`src/rtl/issue_ctrl_if.sv`:
```
// Shared decoded-op encoding and the decode/retire bundle between the
// decoder, the issue controller and the execute stage.

package issue_pkg;
   typedef enum logic [4:0] {
      OP_NOP     = 5'd0,
      OP_ALU     = 5'd1,
      OP_LOAD    = 5'd2,
      OP_STORE   = 5'd3,
      OP_BRANCH  = 5'd4,
      OP_JAL     = 5'd5,
      OP_FENCE   = 5'd6,
      OP_FENCEI  = 5'd7,
      OP_SFENCE  = 5'd8,
      OP_ECALL   = 5'd9,
      OP_EBREAK  = 5'd10,
      OP_MRET    = 5'd11,
      OP_SRET    = 5'd12,
      OP_URET    = 5'd13,
      OP_WFI     = 5'd14,
      OP_CSRRW   = 5'd15,
      OP_CSRRS   = 5'd16,
      OP_CSRRC   = 5'd17,
      OP_CSRRWI  = 5'd18,
      OP_CSRRSI  = 5'd19,
      OP_CSRRCI  = 5'd20,
      OP_INVALID = 5'd21
   } op_t;
endpackage

interface issue_ctrl_if #(
   parameter int MAX_INFLIGHT = 3,
   parameter int CNT_W        = $clog2(MAX_INFLIGHT + 1)
) ();
   // decode side
   logic               id_valid;
   issue_pkg::op_t     id_op;
   logic [4:0]         id_raddr1;
   logic [4:0]         id_raddr2;
   logic               id_we;
   logic [4:0]         id_waddr;
   logic               id_ready;
   logic               hazard;
   // pipeline control
   logic               ex_stall;
   logic               flush;
   // retire side
   logic               ret_valid;
   logic               ret_clr;
   logic [4:0]         ret_waddr;
   // status
   logic [CNT_W-1:0]   inflight;
   logic               serial_busy;
   logic               sb_err;

   modport master (
      output id_valid, id_op, id_raddr1, id_raddr2, id_we, id_waddr,
      output ex_stall, flush, ret_valid, ret_clr, ret_waddr,
      input  id_ready, hazard, inflight, serial_busy, sb_err
   );

   modport slave (
      input  id_valid, id_op, id_raddr1, id_raddr2, id_we, id_waddr,
      input  ex_stall, flush, ret_valid, ret_clr, ret_waddr,
      output id_ready, hazard, inflight, serial_busy, sb_err
   );
endinterface

```
`src/rtl/issue_ctrl.sv`:
```
// Issue controller: pending-write scoreboard, in-flight counter and a
// drain/wait sequencer that isolates serializing ops (CSR, fence.i,
// system ops, invalid) from everything older and younger.

module issue_ctrl
   import issue_pkg::*;
#(
   parameter int MAX_INFLIGHT = 3,
   parameter int CNT_W        = $clog2(MAX_INFLIGHT + 1)
) (
   input  logic         clk,
   input  logic         rst_n,
   issue_ctrl_if.slave  bus
);

   localparam logic [CNT_W-1:0] MAX_CNT  = CNT_W'(MAX_INFLIGHT);
   localparam logic [CNT_W-1:0] ONE_CNT  = CNT_W'(1);
   localparam logic [CNT_W-1:0] ZERO_CNT = CNT_W'(0);

   typedef enum logic [1:0] {
      S_IDLE  = 2'd0,
      S_DRAIN = 2'd1,
      S_WAIT  = 2'd2
   } state_t;

   state_t             state_r;
   state_t             state_nx_s;
   logic [31:0]        pending_r;
   logic [31:0]        pending_nx_s;
   logic [CNT_W-1:0]   inflight_r;
   logic [CNT_W-1:0]   inflight_nx_s;
   logic               sb_err_r;
   logic               sb_err_nx_s;

   logic               serial_op_s;
   logic               hazard_s;
   logic               base_ready_s;
   logic               ready_s;
   logic               issue_s;
   logic               cnt_zero_s;

   // Ops that must run with an empty pipeline on both sides.
   function automatic logic is_serial(input op_t op);
      logic res;
      case (op)
         OP_FENCEI, OP_SFENCE, OP_ECALL, OP_EBREAK,
         OP_MRET, OP_SRET, OP_URET, OP_WFI,
         OP_CSRRW, OP_CSRRS, OP_CSRRC,
         OP_CSRRWI, OP_CSRRSI, OP_CSRRCI,
         OP_INVALID: res = 1'b1;
         default:    res = 1'b0;
      endcase
      return res;
   endfunction

   // Register x0 is never tracked, so a zero address can never collide.
   function automatic logic pend_hit(input logic [31:0] pend, input logic [4:0] addr);
      return (addr != 5'd0) && pend[addr];
   endfunction

   assign serial_op_s = is_serial(bus.id_op);
   assign cnt_zero_s  = (inflight_r == ZERO_CNT);

   // RAW/WAW check against registered scoreboard only (clears are not bypassed).
   always_comb begin
      hazard_s = 1'b0;
      if (bus.id_valid) begin
         hazard_s = pend_hit(pending_r, bus.id_raddr1)
                  | pend_hit(pending_r, bus.id_raddr2)
                  | (bus.id_we & pend_hit(pending_r, bus.id_waddr));
      end else begin
         hazard_s = 1'b0;
      end
   end

   assign base_ready_s = ~bus.ex_stall & ~bus.flush & ~hazard_s & (inflight_r < MAX_CNT);

   // Serialization sequencer: next state and issue permission.
   always_comb begin
      state_nx_s = state_r;
      ready_s    = 1'b0;
      case (state_r)
         S_IDLE: begin
            if (!serial_op_s) begin
               ready_s = base_ready_s;
            end else if (cnt_zero_s) begin
               ready_s = base_ready_s;
               if (bus.id_valid && base_ready_s) begin
                  state_nx_s = S_WAIT;
               end else begin
                  state_nx_s = S_IDLE;
               end
            end else begin
               ready_s = 1'b0;
               if (bus.id_valid) begin
                  state_nx_s = S_DRAIN;
               end else begin
                  state_nx_s = S_IDLE;
               end
            end
         end
         S_DRAIN: begin
            if (bus.flush) begin
               ready_s    = 1'b0;
               state_nx_s = S_IDLE;
            end else if (cnt_zero_s) begin
               ready_s = base_ready_s;
               if (bus.id_valid && base_ready_s) begin
                  state_nx_s = S_WAIT;
               end else begin
                  state_nx_s = S_DRAIN;
               end
            end else begin
               ready_s    = 1'b0;
               state_nx_s = S_DRAIN;
            end
         end
         S_WAIT: begin
            ready_s = 1'b0;
            // the serial op is the only thing in flight; its retire ends the wait
            if (bus.ret_valid && (inflight_r == ONE_CNT)) begin
               state_nx_s = S_IDLE;
            end else begin
               state_nx_s = S_WAIT;
            end
         end
         default: begin
            ready_s    = 1'b0;
            state_nx_s = S_IDLE;
         end
      endcase
   end

   assign issue_s = bus.id_valid & ready_s;

   // Scoreboard, in-flight counter and error flag next values.
   always_comb begin
      pending_nx_s  = pending_r;
      inflight_nx_s = inflight_r;
      sb_err_nx_s   = sb_err_r;

      // clear first so that a same-cycle set on the same register wins
      if (bus.ret_valid && bus.ret_clr) begin
         pending_nx_s[bus.ret_waddr] = 1'b0;
      end else begin
         pending_nx_s = pending_nx_s;
      end
      if (issue_s && bus.id_we && (bus.id_waddr != 5'd0)) begin
         pending_nx_s[bus.id_waddr] = 1'b1;
      end else begin
         pending_nx_s = pending_nx_s;
      end
      pending_nx_s[0] = 1'b0;

      case ({issue_s, bus.ret_valid})
         2'b10:   inflight_nx_s = inflight_r + ONE_CNT;
         2'b01: begin
            if (cnt_zero_s) begin
               inflight_nx_s = ZERO_CNT;
            end else begin
               inflight_nx_s = inflight_r - ONE_CNT;
            end
         end
         default: inflight_nx_s = inflight_r;
      endcase

      if (bus.ret_valid && cnt_zero_s) begin
         sb_err_nx_s = 1'b1;
      end else begin
         sb_err_nx_s = sb_err_r;
      end
   end

   // State registers; reset discards every in-flight record immediately.
   always_ff @(posedge clk or negedge rst_n) begin
      if (!rst_n) begin
         state_r    <= S_IDLE;
         pending_r  <= 32'd0;
         inflight_r <= ZERO_CNT;
         sb_err_r   <= 1'b0;
      end else begin
         state_r    <= state_nx_s;
         pending_r  <= pending_nx_s;
         inflight_r <= inflight_nx_s;
         sb_err_r   <= sb_err_nx_s;
      end
   end

   // handshake outputs are forced low while reset is held
   assign bus.id_ready    = rst_n & ready_s;
   assign bus.hazard      = rst_n & hazard_s;
   assign bus.inflight    = inflight_r;
   assign bus.serial_busy = (state_r != S_IDLE);
   assign bus.sb_err      = sb_err_r;

endmodule

```
`src/flat_wrapper.sv`:
```
// flat-port wrapper written by rule: the top's interface ports become plain ports
module issue_ctrl_flat import issue_pkg::*;
#(
   parameter int MAX_INFLIGHT = 3,
   parameter int CNT_W        = $clog2(MAX_INFLIGHT + 1)
)
  (clk, rst_n, bus_id_valid, bus_id_op, bus_id_raddr1, bus_id_raddr2, bus_id_we, bus_id_waddr, bus_ex_stall, bus_flush, bus_ret_valid, bus_ret_clr, bus_ret_waddr, bus_id_ready, bus_hazard, bus_inflight, bus_serial_busy, bus_sb_err);
  issue_ctrl_if #(.MAX_INFLIGHT(MAX_INFLIGHT), .CNT_W(CNT_W)) bus_i ();
  input  logic clk;
  input  logic rst_n;
  input wire logic [$bits(bus_i.id_valid)-1:0] bus_id_valid;
  input wire logic [$bits(bus_i.id_op)-1:0] bus_id_op;
  input wire logic [$bits(bus_i.id_raddr1)-1:0] bus_id_raddr1;
  input wire logic [$bits(bus_i.id_raddr2)-1:0] bus_id_raddr2;
  input wire logic [$bits(bus_i.id_we)-1:0] bus_id_we;
  input wire logic [$bits(bus_i.id_waddr)-1:0] bus_id_waddr;
  input wire logic [$bits(bus_i.ex_stall)-1:0] bus_ex_stall;
  input wire logic [$bits(bus_i.flush)-1:0] bus_flush;
  input wire logic [$bits(bus_i.ret_valid)-1:0] bus_ret_valid;
  input wire logic [$bits(bus_i.ret_clr)-1:0] bus_ret_clr;
  input wire logic [$bits(bus_i.ret_waddr)-1:0] bus_ret_waddr;
  output wire logic [$bits(bus_i.id_ready)-1:0] bus_id_ready;
  output wire logic [$bits(bus_i.hazard)-1:0] bus_hazard;
  output wire logic [$bits(bus_i.inflight)-1:0] bus_inflight;
  output wire logic [$bits(bus_i.serial_busy)-1:0] bus_serial_busy;
  output wire logic [$bits(bus_i.sb_err)-1:0] bus_sb_err;
  assign bus_i.id_valid = bus_id_valid;
  assign bus_i.id_op = bus_id_op;
  assign bus_i.id_raddr1 = bus_id_raddr1;
  assign bus_i.id_raddr2 = bus_id_raddr2;
  assign bus_i.id_we = bus_id_we;
  assign bus_i.id_waddr = bus_id_waddr;
  assign bus_i.ex_stall = bus_ex_stall;
  assign bus_i.flush = bus_flush;
  assign bus_i.ret_valid = bus_ret_valid;
  assign bus_i.ret_clr = bus_ret_clr;
  assign bus_i.ret_waddr = bus_ret_waddr;
  assign bus_id_ready = bus_i.id_ready;
  assign bus_hazard = bus_i.hazard;
  assign bus_inflight = bus_i.inflight;
  assign bus_serial_busy = bus_i.serial_busy;
  assign bus_sb_err = bus_i.sb_err;
  issue_ctrl #(.MAX_INFLIGHT(MAX_INFLIGHT), .CNT_W(CNT_W)) u_core (.clk(clk), .rst_n(rst_n), .bus(bus_i));
endmodule
```
`config.mk`:
```
export PLATFORM = ihp-sg13g2
export DESIGN_NAME = issue_ctrl_flat
export DESIGN_NICKNAME = d
export VERILOG_FILES = /design/src/rtl/issue_ctrl_if.sv /design/src/rtl/issue_ctrl.sv /design/src/flat_wrapper.sv
export SDC_FILE = /design/constraint.sdc
export NUM_CORES = 1
export LEC_CHECK = 0
export BUFFER_PORTS_ARGS = -buffer_cell sg13g2_buf_4
export CORE_MARGIN = 24
export CORE_UTILIZATION = 50
export DETAILED_ROUTE_END_ITERATION = 10
export GPL_TIMING_DRIVEN = 0
export PLACE_DENSITY = 0.8
export SLEW_MARGIN = 25
export SYNTH_ARGS = -nofsm -noshare
export SYNTH_HDL_FRONTEND = slang
export SYNTH_SLANG_ARGS = --single-unit
```
`constraint.sdc`:
```
create_clock -name clk -period 1.8 [get_ports clk]
set_clock_uncertainty 0.1 [all_clocks]
set_input_delay 0.18 -clock clk [delete_from_list [all_inputs] [get_ports clk]]
set_output_delay 0.18 -clock clk [all_outputs]
set_load 0.03 [all_outputs]
```
# --- Yosys cells after proc, flatten, opt, wreduce, memory -nomap -nowiden ---
# Memory sizes are Yosys's and may differ from the RTL's.
# Cells that the tools add are included.
totals:
  ff_bits: 36
  latchBits: 0
  mem_bits_rw: 0
  rom_bits: 32
  inputBits: 33
  word_cells: 81
  memories: 1
classes:
  addsub: 2
  n_mul: 0
  div_mod_pow: 0
  n_lt_le_gt_ge: 7
  eq_ne: 6
  shift: 0
  mux: 28
  bitwise_logic: 15
  reduce_logical: 18
memory_table:
  columns: ["memory", "words", "word_bits", "read_ports", "rd_ports_with_merged_regs", "write_ports", "line_no", "rtl"]
  rows:
  - ["(no name shown)", 32, 1, 1, 0, 0, "issue_ctrl.sv:45", "case (op)"]
op_table:
  columns: ["op", "count"]
  rows:
  - ["two-way mux 32 bit", 2]
  - ["bitwise AND 32 bit", 1]
  - ["NOT 32 bit", 1]
  - ["OR 32 bit", 1]
  - ["< comparator 5 x 6 -> 1 bit (second input constant)", 4]
  - ["two-way mux 2 bit", 8]
  - ["binary-select mux 1 bit (select 5 bit)", 3]
  - ["nonzero test 5 bit", 3]
  - ["logical AND 1 bit", 11]
  - ["demux 1 bit (select 5 bit)", 2]
  - ["greater-or-equal comparator 5 x 1 -> 1 bit (second input constant)", 2]
  - ["two-way mux 1 bit", 10]
  - ["bitwise AND 1 bit", 7]
  - ["equality test 2 x 1 -> 1 bit (second input constant)", 3]
  - ["case mux 2 bit (3 select lines)", 1]
  - ["equality test 2 bit (second input constant)", 2]
  - ["zero test 2 bit", 2]
  - ["case mux 2 bit (2 select lines)", 1]
  - ["nonzero test 2 bit", 2]
  - ["NOT 1 bit", 3]
  - ["adder 2 x 1 -> 2 bit (second input constant)", 1]
  - ["< comparator 2 bit (second input constant)", 1]
  - ["!= test 2 x 1 -> 1 bit (second input constant)", 1]
  - ["OR 1 bit", 2]
  - ["other kinds (2)", 2]

# --- Longest topological paths before layout ---
# Gate-level depths: netlist of run 1.
depth:
  word_depth: 16
  mapped_depth: 11
  depth_no_buf: 8

# --- Worst setup path after synthesis of run 1 ---
# No wires, ideal clock.
synth_timing:
  path_type: "input-to-output"
  from: "input bus_id_raddr1[2]"
  to: "output bus_id_ready"
  arrival_time_ps: 1346
  path_slack_ps: 174
  path_stages: 7
  path_buffers: 1
  path_cell_list: "buf_4 > mux4_1 > o21ai_1 > a221oi_1 > nor4_2 > nand2_1 > a221oi_1"
synth_between:
  elab_chain_len: 13
synth_rtl:
  columns: ["element", "line_no", "rtl"]
  rows:
  - ["start: declaration", "flat_wrapper.sv:13", "input wire logic [$bits(bus_i.id_raddr1)-1:0] bus_id_raddr1;"]
  - ["binary-select mux 1 bit (select 5 bit)", "issue_ctrl.sv:58", "return (addr != 5'd0) && pend[addr];"]
  - ["two-way mux 1 bit (implied by the code)", "issue_ctrl.sv:58", null]
  - ["logical AND 1 bit *", "issue_ctrl.sv:58", null]
  - ["OR 1 bit *", "issue_ctrl.sv:69", "| pend_hit(pending_r, bus.id_raddr2)"]
  - ["OR 1 bit *", "issue_ctrl.sv:70", "| (bus.id_we & pend_hit(pending_r, bus.id_waddr));"]
  - ["two-way mux 1 bit *", "issue_ctrl.sv:67", "if (bus.id_valid) begin"]
  - ["NOT 1 bit *", "issue_ctrl.sv:76", "assign base_ready_s = ~bus.ex_stall & ~bus.flush & ~hazard_s & (inflight_r < MAX_CNT);"]
  - ["bitwise AND 1 bit * (2 in a row)", "issue_ctrl.sv:76", null]
  - ["two-way mux 1 bit", "issue_ctrl.sv:86, issue_ctrl.sv:106", null]
  - ["two-way mux 1 bit (on tied branches)", "issue_ctrl.sv:103, issue_ctrl.sv:84", null]
  - ["case mux 1 bit (2 select lines) *", "issue_ctrl.sv:82", "case (state_r)"]
  - ["bitwise AND 1 bit *", "issue_ctrl.sv:190", "assign bus.id_ready = rst_n & ready_s;"]
  - ["end: declaration", "flat_wrapper.sv:22", "output wire logic [$bits(bus_i.id_ready)-1:0] bus_id_ready;"]
# Mark *: on every way between the ends. The rest lies on a longest branch, timed or not. The select of a mux whose other input is x is not followed.

# --- Worst setup path after layout of run 1 ---
layout_timing:
  from: "input bus_id_waddr[4]"
  to: "output bus_id_ready"
layout_between:
  elab_chain_len: 13
layout_rtl:
  columns: ["element", "line_no", "rtl"]
  rows:
  - ["start: declaration", "flat_wrapper.sv:16", "input wire logic [$bits(bus_i.id_waddr)-1:0] bus_id_waddr;"]
  - ["binary-select mux 1 bit (select 5 bit)", "issue_ctrl.sv:58", null]
  - ["two-way mux 1 bit (implied by the code)", "issue_ctrl.sv:58", null]
  - ["logical AND 1 bit *", "issue_ctrl.sv:58", null]
  - ["bitwise AND 1 bit *", "issue_ctrl.sv:70", null]
  - ["OR 1 bit *", "issue_ctrl.sv:70", null]
  - ["two-way mux 1 bit *", "issue_ctrl.sv:67", null]
  - ["NOT 1 bit *", "issue_ctrl.sv:76", null]
  - ["bitwise AND 1 bit * (2 in a row)", "issue_ctrl.sv:76", null]
  - ["two-way mux 1 bit", "issue_ctrl.sv:86, issue_ctrl.sv:106", null]
  - ["two-way mux 1 bit (on tied branches)", "issue_ctrl.sv:103, issue_ctrl.sv:84", null]
  - ["case mux 1 bit (2 select lines) *", "issue_ctrl.sv:82", null]
  - ["bitwise AND 1 bit *", "issue_ctrl.sv:190", null]
# Marks and branches as above.

==> impl_results.rst, run 1 <==
.. list-table::
   :header-rows: 1

   * - Metric
     - Value
   * - Boundary Pins
     - 39
   * - Highest achievable clock rate
     - 555 MHz
   * - Detailed Route WL
     - 11400 microns
   * - Design Area, Final
     - 5950 sq um
   * - Reg-to-Reg End
     - u_core.pending_r[12]
   * - Depth of the critical timing path with buffers and inverters included
     - 11
   * - Total CTS buffers
     - 9
   * - Initial antenna violation count
     - 0
   * - Yosys reg bits
     - 36
   * - Total number of placement rows
     - 25
   * - Status
     - complete, but fails checks
   * - Layout area overhead
     - 19.3%
   * - First-pass iteration count of the detailed router
     - 4
   * - Category of the worst setup path launch point
     - input port
   * - Max-fanout violation count
     - 0
   * - Combined global-route utilization of all metal layers
     - 7.16%
   * - Worst-case reg-to-reg path depth
     - 10
   * - Clock-pin slew reported for the worst setup and hold paths after clock tree synthesis
     - 40 ps
   * - RSZ-0062 raised after global routing
     - yes
   * - Maximum number of pins on one net before global-route repair
     - 9
   * - Crit path max fanout
     - 8
   * - # hold bufs at CTS
     - 0
   * - Vias in the first global route
     - 2697
   * - Post-layout nets
     - 431
   * - Mapped Nets
     - 356
   * - Startpoint-to-endpoint class of the critical path
     - in2out
   * - Leakage
     - 260 nW
   * - Routed wirelength normalized by instance count
     - 28.5 microns
   * - Max-capacitance violation count
     - 0
   * - Total negative setup slack
     - -1.36 ps
   * - Ratio of final minimum period to clock period
     - 100%
   * - Main area contributors after synthesis
     - sg13g2_dfrbpq_1, sg13g2_o21ai_1, sg13g2_mux2_1
   * - Syn Area/Cell
     - 15.4 sq um
   * - WP data arrival
     - 1520 ps
   * - Effective utilization at floorplan
     - 52.8%
   * - Synth unique cells
     - 34
   * - Critical path required time
     - 1520 ps
   * - Area share of the largest cell type after synthesis
     - 35.4%
   * - Number of clock sinks
     - 36
   * - CTS Root Cell
     - sg13g2_buf_4
   * - HPWL after DPL
     - 8760 microns
   * - CP delay by family, top
     - compound AO/OA/AOI/OAI gates
   * - TritonCTS clock tree
     - done
   * - Transition time of the tightest slew-check pin
     - 304 ps
   * - Number of hold violations in the final report
     - 0
   * - R2R Setup Slk
     - 20 ps
   * - TAP cells
     - 0
   * - Die Outline Area
     - 21900 sq um
   * - Remaining global-route overflow
     - 0
   * - Post-route DRC
     - 0
   * - Chip Width
     - 148 microns
   * - Shortest clock period the worst path allows after layout
     - 1800 ps
   * - Number of buffers and inverters on the critical path
     - 4
   * - Syn Inst Count
     - 323
   * - Power density cells
     - 326 nW/um^2
   * - Number of levels the H-tree was split into
     - 3
   * - Slowest CP cell
     - sg13g2_o21ai_1
   * - Post-DRT Antenna Nets
     - 0
   * - Post-route worst setup slack
     - -1.36 ps
   * - CP Launch Point
     - bus_id_waddr[4]
   * - Area of the mapped netlist
     - 4980 sq um
   * - Series of cell instances along the critical path
     - buf_8 > buf_1 > nand3b_1 > buf_2 > a21oi_1 > nor4_1 > a22oi_1 > o21ai_1 > nand2_2 > a221oi_1 > buf_4
   * - Port Buf Inserts
     - 34
   * - Die boundary height
     - 148 microns
   * - Number of DRC markers in iteration 0
     - 225
   * - Routed vias/inst
     - 6.72
   * - Clock insertion delay at the later pin of the skew report
     - 230 ps
   * - Nature of the critical path endpoint
     - output pin
   * - Overall via count from detail_route
     - 2686
   * - Fraction of layout instances using a drive strength above 1
     - 22.5%
   * - First-pass GRT wire length
     - 17400 microns
   * - Share of synthesized area occupied by flip-flops and latches
     - 35.4%
   * - Reg2Reg Launch Point
     - u_core.pending_r[5]
   * - Final weighted congestion in routability-driven placement
     - 0.499
   * - Diodes inserted
     - 0
   * - Main flop type after synthesis
     - sg13g2_dfrbpq_1
   * - Violations in the final reports
     - negative setup slack
   * - Remaining max-slew budget at the tightest pin
     - 87.9%
   * - Biggest cell delay along the critical path
     - 200 ps
   * - Peak supply drop
     - 3.84 mV
   * - Number of pins exceeding their max-slew limit in the final report
     - 0
   * - CTS max path bufs
     - 2
   * - Area leader, netlist
     - sg13g2_dfrbpq_1
   * - Yosys synthesis warning count
     - 1
   * - Final count of negative-setup-slack endpoints
     - 1
   * - Instance area after placement
     - 5590 sq um
   * - Critical Path End
     - bus_id_ready
   * - Worst hold path type
     - in2reg
   * - Core area
     - 9430 sq um
-- cell families (layout without fill, tap and decap cells) --
logic type,after synthesis,count (layout),share of synthesized area [%]
compound gates,104,104,19.9
buf+inv,24,101,7.83
flops,36,36,35.4
mux,32,32,13.0
simple gates,127,127,23.9
-- layer usage --
metal	routed length (microns)	part of all wire, %	vias to the layer above	global-route usage [%]
Metal3	5120	45	135	11.8
Metal1	-	-	1351	-
Metal5	0	0	-	0
Metal2	5400	47	1200	17.2
Metal4	863	7.6	0	0.316
-- how the worst min path moves through the flow --
stage / depth (start not counted) / slack, ps / to / startpoint
2_1_floorplan: 0 / 180 / u_core.bus.inflight[0] / rst_n
3_5_place_dp: 1 / 180 / u_core.bus.sb_err / u_core.bus.sb_err
6_report: 2 / 70 / u_core.bus.sb_err / bus_ret_valid
3_3_place_gp: 1 / 180 / u_core.bus.sb_err / u_core.bus.sb_err
4_1_cts: 2 / 60 / u_core.bus.sb_err / bus_ret_valid
5_1_grt: 2 / 60 / u_core.bus.sb_err / bus_ret_valid
-- synthesized netlist by cell type, types with 5 or more instances --
master            n
sg13g2_dfrbpq_1  36
sg13g2_mux2_1    26
sg13g2_buf_4      6
sg13g2_and2_1     5
sg13g2_nor3_1     7
sg13g2_a221oi_1   6
sg13g2_nand2_1   21
sg13g2_nand3_1    5
sg13g2_a21oi_1   16
sg13g2_nor4_1     6
sg13g2_nor2b_1   12
sg13g2_nand3b_1  10
sg13g2_o21ai_1   76
sg13g2_nor2_1    20
sg13g2_inv_1      6
sg13g2_nand2b_1  24
-- registers in the layout (all words and copies together), names as in the netlist --
signal,count
u_core.state_r,2
u_core.bus.inflight,2
u_core.pending_r,31
u_core.bus.sb_err,1
-- where the power goes --
group	switching [mW]	total, mW	internal (mW)
combinational	0.168	0.369	0.201
clock	0.193	0.383	0.190
sequential	0.0374	1.18	1.15
total	0.399	1.94	1.54
-- cell usage in the layout (no fill, tap or decap), drive strengths merged, types with 3 or more instances in the layout --
| cell type | instances |
|---|---|
| nand3 | 5 |
| nor3 | 7 |
| nand2 | 22 |
| buf | 90 |
| nor4 | 8 |
| nand2b | 24 |
| a21o | 4 |
| a21oi | 16 |
| mux2 | 29 |
| nand3b | 10 |
| or2 | 4 |
| a221oi | 6 |
| o21ai | 76 |
| and3 | 4 |
| inv | 11 |
| nor2 | 20 |
| nor2b | 12 |
| dfrbpq | 36 |
| mux4 | 3 |
| and2 | 5 |
-- cell type report --
cell class / instances / area (sq um)
multi-input cells: 263 / 2840
repair buffers: 64 / 775
clock inverters: 4 / 21.8
plain buffers: 17 / 359
clock buffers: 9 / 131
inverters: 7 / 39.9
flip-flops and latches: 36 / 1780
fillers: 482 / 3490
-- worst reg2reg max path: cells and delay by family, from the launching register on --
family	cells	stage delay, ps
simple gates	3	550
mux	1	130
flops	1	200
compound gates	4	410
buf+inv	2	260
-- metrics by stage --
step | total power, mW | util, % | std cells | hold WS (ps) | worst slack (ps)
3_5_place_dp | 1.54 | 59.3 | 373 | 180 | -304
2_1_floorplan | 1.41 | - | 323 | 177 | 174
6_report | 1.94 | 63.0 | 400 | 67.2 | -1.36
3_3_place_gp | 1.53 | 58.1 | 357 | 180 | -100
5_1_grt | 2.01 | 63.0 | 400 | 55.3 | -95.0
4_1_cts | 1.93 | 61.6 | 391 | 61.7 | -31.3
-- timing repair --
action	CTS	global route
setup endpoints to repair	33	33
pin swaps	5	10
setup buffers	5	9
gates resized for setup	10	11
(Power assumes the default switching activity.)
==> run 2, diff against run 1 <==
SETUP_SLACK_MARGIN = 0.3   (was default)
clock period = 2.15 ns   (was 1.8 ns; I/O delays follow)
==> run 2 against run 1 <==
Compared with the run above: the flow now finishes without violations; hold slack improved by 37 ps; combinational power decreased by 15%; die area unchanged; first-iteration DRC count decreased by 11%; total power decreased by 16%; critical path depth decreased by 1; critical endpoint unchanged; largest power group unchanged; highest routed layer is now Metal5.
==> impl_results.rst, run 2 (synthesis gave the netlist of run 1 again) <==
.. list-table::
   :header-rows: 1

   * - Metric
     - Value
   * - Layout area overhead
     - 19.8% (was 19.3%)
   * - Logic gate share of total power
     - 19.3% (was 19.1%)
   * - Total power
     - 1.62 mW (was 1.94 mW)
   * - Register share of total power
     - 61.1% (was 61.2%)
   * - Switching power share of the total
     - 20.6% (about the same)
   * - Status
     - complete, no violations (was complete, but fails checks)
   * - Number of pins exceeding their max-slew limit in the final report
     - 0 (unchanged)
   * - First-pass GRT wire length
     - 17400 microns (about the same)
   * - Clock-pin slew reported for the worst setup and hold paths after clock tree synthesis
     - 40 ps (about the same)
   * - Max-fanout violation count
     - 0 (unchanged)
   * - Remaining max-slew budget at the tightest pin
     - 87.5% (was 87.9%)
   * - Routed vias/inst
     - 6.78 (was 6.72)
   * - Diodes inserted
     - 0 (unchanged)
   * - CTS max path bufs
     - 2 (unchanged)
   * - Chip Width
     - 148 microns (unchanged)
   * - WP data arrival
     - 1570 ps (was 1520 ps)
   * - First-pass iteration count of the detailed router
     - 4 (unchanged)
   * - Nature of the critical path endpoint
     - output pin (unchanged)
   * - Ratio of final minimum period to clock period
     - 87.6%
   * - Fraction of layout instances using a drive strength above 1
     - 22.8% (was 22.5%)
   * - Peak supply drop
     - 3.09 mV (was 3.84 mV)
   * - Boundary Pins
     - 39 (unchanged)
   * - Fraction of power consumed by the clock network
     - 19.6% (was 19.8%)
   * - Post-layout nets
     - 430 (was 431)
   * - Total number of placement rows
     - 25 (unchanged)
   * - Hold slack final
     - 104 ps (was 67.2 ps)
   * - Switching power total
     - 0.334 mW (was 0.399 mW)
   * - Leakage
     - 258 nW (was 260 nW)
   * - Die Outline Area
     - 21900 sq um (unchanged)
   * - Number of DRC markers in iteration 0
     - 201 (was 225)
   * - CTS Root Cell
     - sg13g2_buf_4 (unchanged)
   * - Post-route DRC
     - 0 (unchanged)
   * - Effective utilization at floorplan
     - 52.8% (unchanged)
   * - Number of flip-flops in the largest register
     - 31 (unchanged)
   * - Highest achievable clock rate
     - 531 MHz
   * - Final weighted congestion in routability-driven placement
     - 0.499 (unchanged)
   * - HPWL after DPL
     - 8760 microns (unchanged)
   * - TAP cells
     - 0 (unchanged)
   * - Port Buf Inserts
     - 34 (unchanged)
   * - Critical path required time
     - 1840 ps (was 1520 ps)
   * - Power density cells
     - 272 nW/um^2 (was 326 nW/um^2)
   * - Number of clock sinks
     - 36 (unchanged)
   * - Clock insertion delay at the later pin of the skew report
     - 230 ps (about the same)
   * - Worst slack at placement
     - 10.6 ps (was -304 ps)
   * - Number of levels the H-tree was split into
     - 3 (unchanged)
   * - Post-DRT Antenna Nets
     - 0 (unchanged)
   * - Detailed Route WL
     - 11500 microns (was 11400 microns)
   * - Crit path max fanout
     - 8 (unchanged)
   * - Category of the worst setup path launch point
     - input port (unchanged)
   * - Fillers
     - 486 (was 482)
   * - Remaining global-route overflow
     - 0 (unchanged)
   * - Final count of negative-setup-slack endpoints
     - 0 (was 1)
   * - Worst hold path type
     - in2reg (unchanged)
   * - Vias in the first global route
     - 2680 (was 2697)
   * - Initial antenna violation count
     - 0 (unchanged)
   * - Maximum number of pins on one net before global-route repair
     - 9 (unchanged)
   * - Total CTS buffers
     - 9 (unchanged)
   * - Post-route worst setup slack
     - 267 ps (was -1.36 ps)
   * - Number of hold violations in the final report
     - 0 (unchanged)
   * - Die boundary height
     - 148 microns (unchanged)
   * - Routed wirelength normalized by instance count
     - 28.9 microns (was 28.5 microns)
   * - Shortest clock period the worst path allows after layout
     - 1880 ps
   * - Internal Dissipation
     - 1.29 mW (was 1.54 mW)
   * - Biggest register
     - u_core.pending_r (unchanged)
   * - Most frequent cells in the layout
     - sg13g2_o21ai_1, sg13g2_buf_4, sg13g2_mux2_1 (was sg13g2_o21ai_1, sg13g2_buf_4, sg13g2_dfrbpq_1)
   * - RSZ-0062 raised after global routing
     - yes (unchanged)
   * - Transition time of the tightest slew-check pin
     - 315 ps (was 304 ps)
   * - Overall via count from detail_route
     - 2707 (was 2686)
   * - Combined global-route utilization of all metal layers
     - 7.15% (was 7.16%)
   * - Startpoint-to-endpoint class of the critical path
     - in2out (unchanged)
   * - Max-capacitance violation count
     - 0 (unchanged)
   * - TritonCTS clock tree
     - done (unchanged)
   * - Core area
     - 9430 sq um (unchanged)
   * - Leading cell type in the layout, fill and taps excluded
     - sg13g2_o21ai_1 (unchanged)
   * - Total negative setup slack
     - 0 ps (was -1.36 ps)
## run 2: changes by cell type in the layout (fill, tap and decap cells not counted)
cell	change
sg13g2_buf_1	+1
sg13g2_nor3_1	-1
sg13g2_dfrbpq_2	+2
sg13g2_buf_8	-1
sg13g2_buf_2	-2
sg13g2_dfrbpq_1	-2
sg13g2_nor3_2	+1
sg13g2_buf_16	+1
## run 2: final timing paths
kind                                       from                   end  slack (ps)  cells after the start
min in group asynchronous                 rst_n  u_core.pending_r[31]         240                      2
max in group asynchronous                 rst_n  u_core.pending_r[26]        1420                      3
hold reg to reg               u_core.bus.sb_err     u_core.bus.sb_err         190                      1
setup reg to reg           u_core.pending_r[11]   u_core.pending_r[9]         330                     10
setup / recovery               bus_id_raddr2[1]          bus_id_ready         270                     10
hold / removal                    bus_ret_valid     u_core.bus.sb_err         100                      2
## run 2: critical path: stages
cell,delay [ps]
sg13g2_buf_4,70
sg13g2_buf_1,150
sg13g2_nand2b_1,140
sg13g2_o21ai_1,150
sg13g2_nor4_1,70
sg13g2_a21o_1,120
sg13g2_nor4_2,230
sg13g2_nand2_2,120
sg13g2_a221oi_1,150
sg13g2_buf_4,150
## run 2: cell type report
cell class	count	area [sq um]	share of cell area [%]
Clock inverter	4	21.8	0.365
Inverter	7	39.9	0.669
Timing Repair Buffer	63	786	13.2
Multi-Input combinational cell	263	2850	47.7
Clock buffer	9	131	2.19
Sequential cell	36	1780	29.9
Buffer	17	359	6.02
## run 2: metal layers
| metal | GRT usage (%) | up-vias | share of wire [%] | routed length (microns) |
|---|---|---|---|---|
| Metal1 | - | 1350 | - | - |
| Metal2 | 17.2 | 1236 | 49 | 5690 |
| Metal3 | 11.7 | 119 | 45 | 5180 |
| Metal4 | 0.274 | 2 | 5.6 | 650 |
| Metal5 | 0 | - | 0.0087 | 1 |
## run 2: timing repair
action,4_1_cts,5_1_grt
hold buffers,0,0
setup endpoints to repair,33,33
pin swaps,7,8
hold endpoints to repair,0,0
setup buffers,4,9
resized for setup,11,16
## run 2: power by group through the flow
stage,registers (mW),clock network (mW),logic [mW]
6_report,0.992,0.319,0.313
2_1_floorplan,0.989,0,0.190
5_1_grt,0.996,0.355,0.336
4_1_cts,0.990,0.324,0.298
3_3_place_gp,1.00,0,0.279
3_5_place_dp,1.00,0,0.290
## run 2: metrics by stage
stage / instances / instance area, sq um / util [%]
2_1_floorplan: 323 / 4980 / -
3_3_place_gp: 357 / 5480 / 58.1
3_5_place_dp: 373 / 5590 / 59.3
4_1_cts: 390 / 5800 / 61.5
5_1_grt: 399 / 5970 / 63.3
6_report: 399 / 5970 / 63.3
==> run 3, diff against run 2 <==
==> constraint.sdc (replaced) <==
create_clock -name clk -period 2.15 [get_ports clk]
set_clock_uncertainty 0.1 [all_clocks]
set_input_delay 0.3225 -clock clk [delete_from_list [all_inputs] [get_ports clk]]
set_output_delay 0.3225 -clock clk [all_outputs]
set_load 0.03 [all_outputs]
==> run 3 against run 2 <==
Compared with the run above: combinational power is 8.6% higher; register-to-register slack worse by 90 ps; clock power hardly changed; fmax is 6.9% lower; sequential share of layout area is 1.5 points lower; hold slack better by 85 ps; total power is 1.7% higher; largest cell class unchanged.
==> impl_results.rst, run 3 (synthesis gave the netlist of run 1 again) <==
.. list-table::
   :header-rows: 1

   * - Metric
     - Value
   * - Remaining global-route overflow
     - 0 (unchanged)
   * - Shortest clock period the worst path allows after layout
     - 2020 ps (was 1880 ps)
   * - Worst hold path cell count
     - 1 (was 2)
   * - Worst hold path type
     - reg2reg (was in2reg)
   * - CTS Root Cell
     - sg13g2_buf_4 (unchanged)
   * - Power density cells
     - 264 nW/um^2 (was 272 nW/um^2)
   * - Vias in the first global route
     - 2751 (was 2680)
   * - CP delay by family, top
     - simple AND/OR/NAND/NOR gates (unchanged)
   * - Crit path max fanout
     - 8 (unchanged)
   * - Most frequent cells in the layout
     - sg13g2_o21ai_1, sg13g2_buf_4, sg13g2_dfrbpq_1 (was sg13g2_o21ai_1, sg13g2_buf_4, sg13g2_mux2_1)
   * - Post-DRT Antenna Nets
     - 0 (unchanged)
   * - Slowest CP cell
     - sg13g2_nor4_2 (unchanged)
   * - Clock insertion delay at the later pin of the skew report
     - 230 ps (about the same)
   * - Die Outline Area
     - 21900 sq um (unchanged)
   * - Ratio of final minimum period to clock period
     - 94.0% (was 87.6%)
   * - Core area
     - 9430 sq um (unchanged)
   * - Overall via count from detail_route
     - 2799 (was 2707)
   * - Highest achievable clock rate
     - 495 MHz (was 531 MHz)
   * - Leading cell type in the layout, fill and taps excluded
     - sg13g2_o21ai_1 (unchanged)
   * - Peak supply drop
     - 1.70 mV (was 3.09 mV)
   * - Final count of negative-setup-slack endpoints
     - 0 (unchanged)
   * - CTS max path bufs
     - 2 (unchanged)
   * - Metal4 Use GR
     - 0.527% (was 0.274%)
   * - Critical path required time
     - 1730 ps (was 1840 ps)
   * - Post-route worst setup slack
     - 128 ps (was 267 ps)
   * - Design Area, Final
     - 6250 sq um (was 5970 sq um)
   * - Total number of placement rows
     - 25 (unchanged)
   * - First-pass iteration count of the detailed router
     - 4 (unchanged)
   * - Max-capacitance violation count
     - 0 (unchanged)
   * - First-pass GRT wire length
     - 18000 microns (was 17400 microns)
   * - Remaining max-slew budget at the tightest pin
     - 87.2% (was 87.5%)
   * - Transition time of the tightest slew-check pin
     - 322 ps (was 315 ps)
   * - Worst-case reg-to-reg path depth
     - 13 (was 10)
   * - TAP cells
     - 0 (unchanged)
   * - Biggest register
     - u_core.pending_r (unchanged)
   * - Number of flip-flops in the largest register
     - 31 (unchanged)
   * - Most Frequent Cell on Critical Path
     - sg13g2_buf_16 (was sg13g2_buf_4)
   * - Series of cell instances along the critical path
     - buf_16 > buf_16 > buf_8 > mux2_1 > nor3_2 > nor4_1 > a21o_1 > nor4_2 > nand2_2 > a221oi_1 > buf_4 (was buf_4 > buf_1 > nand2b_1 > o21ai_1 > nor4_1 > a21o_1 > nor4_2 > nand2_2 > a221oi_1 > buf_4)
   * - Status
     - complete, no violations (unchanged)
   * - Nature of the critical path endpoint
     - output pin (unchanged)
   * - Clock-pin slew reported for the worst setup and hold paths after clock tree synthesis
     - 40 ps (about the same)
   * - Biggest cell delay along the critical path
     - 240 ps (was 230 ps)
   * - Initial antenna violation count
     - 0 (unchanged)
   * - Chip Width
     - 148 microns (unchanged)
   * - Max-fanout violation count
     - 0 (unchanged)
   * - RSZ-0062 raised after global routing
     - yes (unchanged)
   * - Instance area after placement
     - 5600 sq um (was 5590 sq um)
   * - # hold bufs at CTS
     - 0 (unchanged)
   * - Metal2 usage
     - 17.0% (was 17.2%)
   * - TritonCTS clock tree
     - done (unchanged)
   * - Detailed Route WL
     - 12000 microns (was 11500 microns)
   * - Routed wirelength normalized by instance count
     - 29.3 microns (was 28.9 microns)
   * - Total power
     - 1.65 mW (was 1.62 mW)
   * - Metal3 usage
     - 12.7% (was 11.7%)
   * - Number of buffers and inverters on the critical path
     - 4 (was 3)
   * - Fraction of layout instances using a drive strength above 1
     - 21.5% (was 22.8%)
   * - Depth of the critical timing path with buffers and inverters included
     - 11 (was 10)
   * - Leakage
     - 247 nW (was 258 nW)
   * - Startpoint-to-endpoint class of the critical path
     - in2out (unchanged)
   * - Effective utilization at floorplan
     - 52.8% (unchanged)
   * - HPWL after DPL
     - 8860 microns (was 8760 microns)
   * - Diodes inserted
     - 0 (unchanged)
   * - Number of hold violations in the final report
     - 0 (unchanged)
   * - Hold slack final
     - 189 ps (was 104 ps)
   * - Category of the worst setup path launch point
     - input port (unchanged)
   * - Port Buf Inserts
     - 34 (unchanged)
   * - Total CTS buffers
     - 9 (unchanged)
   * - Worst slack at placement
     - -109 ps (was 10.6 ps)
   * - Die boundary height
     - 148 microns (unchanged)
   * - Final weighted congestion in routability-driven placement
     - 0.505 (was 0.499)
   * - WP data arrival
     - 1600 ps (was 1570 ps)
   * - Combined global-route utilization of all metal layers
     - 7.43% (was 7.15%)
   * - Layout area overhead
     - 25.5% (was 19.8%)
   * - Post-layout nets
     - 440 (was 430)
   * - Number of levels the H-tree was split into
     - 3 (unchanged)
   * - Post-route DRC
     - 0 (unchanged)
   * - Maximum number of pins on one net before global-route repair
     - 9 (unchanged)
   * - Number of pins exceeding their max-slew limit in the final report
     - 0 (unchanged)
   * - Boundary Pins
     - 39 (unchanged)
   * - GR peak layer
     - Metal2 (unchanged)
   * - Number of DRC markers in iteration 0
     - 237 (was 201)
   * - Routed vias/inst
     - 6.84 (was 6.78)
   * - Number of clock sinks
     - 36 (unchanged)
[run 3: cell types whose count changed in the layout (fill, tap and decap cells not counted), moves of 3 or more]
cell and delta:
sg13g2_dfrbpq_1 +6, sg13g2_buf_8 +7, sg13g2_buf_1 +9, sg13g2_buf_2 -3
sg13g2_buf_16 +4, sg13g2_buf_4 -7, sg13g2_dfrbpq_2 -6
[run 3: what timing repair did]
| action | in CTS | in global routing |
|---|---|---|
| setup buffers | 12 | 11 |
| resized for setup | 24 | 19 |
| pin swaps | 13 | 14 |
| hold endpoints to repair | 0 | 0 |
| endpoints found under the setup margin | 33 | 33 |
[run 3: area by class of cell]
cell class / count / area [sq um]
fill: 471 / 3180
multi-input combinational: 263 / 2860
sequential: 36 / 1770
timing repair buffer: 73 / 1010
buffer: 17 / 421
clock buffer: 9 / 131
inverter: 7 / 39.9
clock inverter: 4 / 21.8
[run 3: power breakdown]
| part | switching (mW) | internal, mW | total, mW |
|---|---|---|---|
| Combinational | 0.150 | 0.189 | 0.340 |
| Sequential | 0.0318 | 0.960 | 0.991 |
| Clock | 0.162 | 0.159 | 0.321 |
[run 3: per-stage QoR]
stage / instances / TNS, ps / utilization (%)
after floorplan: 323 / 0 / -
after global placement: 357 / 0 / 58.2
after detailed placement: 373 / -1330 / 59.4
after CTS: 398 / 0 / 64.0
after global routing: 409 / 0 / 66.3
final: 409 / 0 / 66.3
[run 3: per-layer routing]
layer	part of all wire (%)	wire length (microns)	up-vias
Metal1	-	-	1378
Metal2	46	5510	1287
Metal3	47	5680	134
Metal4	6.7	804	0
Metal5	0	0	-
[run 3: path summary, 6_finish.rpt]
check                      slack, ps                start              endpoint
max in group asynchronous       1230                rst_n     u_core.state_r[0]
hold reg to reg                  190    u_core.bus.sb_err     u_core.bus.sb_err
hold / removal                   190    u_core.bus.sb_err     u_core.bus.sb_err
setup reg to reg                 240  u_core.pending_r[5]  u_core.pending_r[22]
min in group asynchronous        300                rst_n   u_core.pending_r[6]
setup / recovery                 130     bus_id_raddr2[0]          bus_id_ready
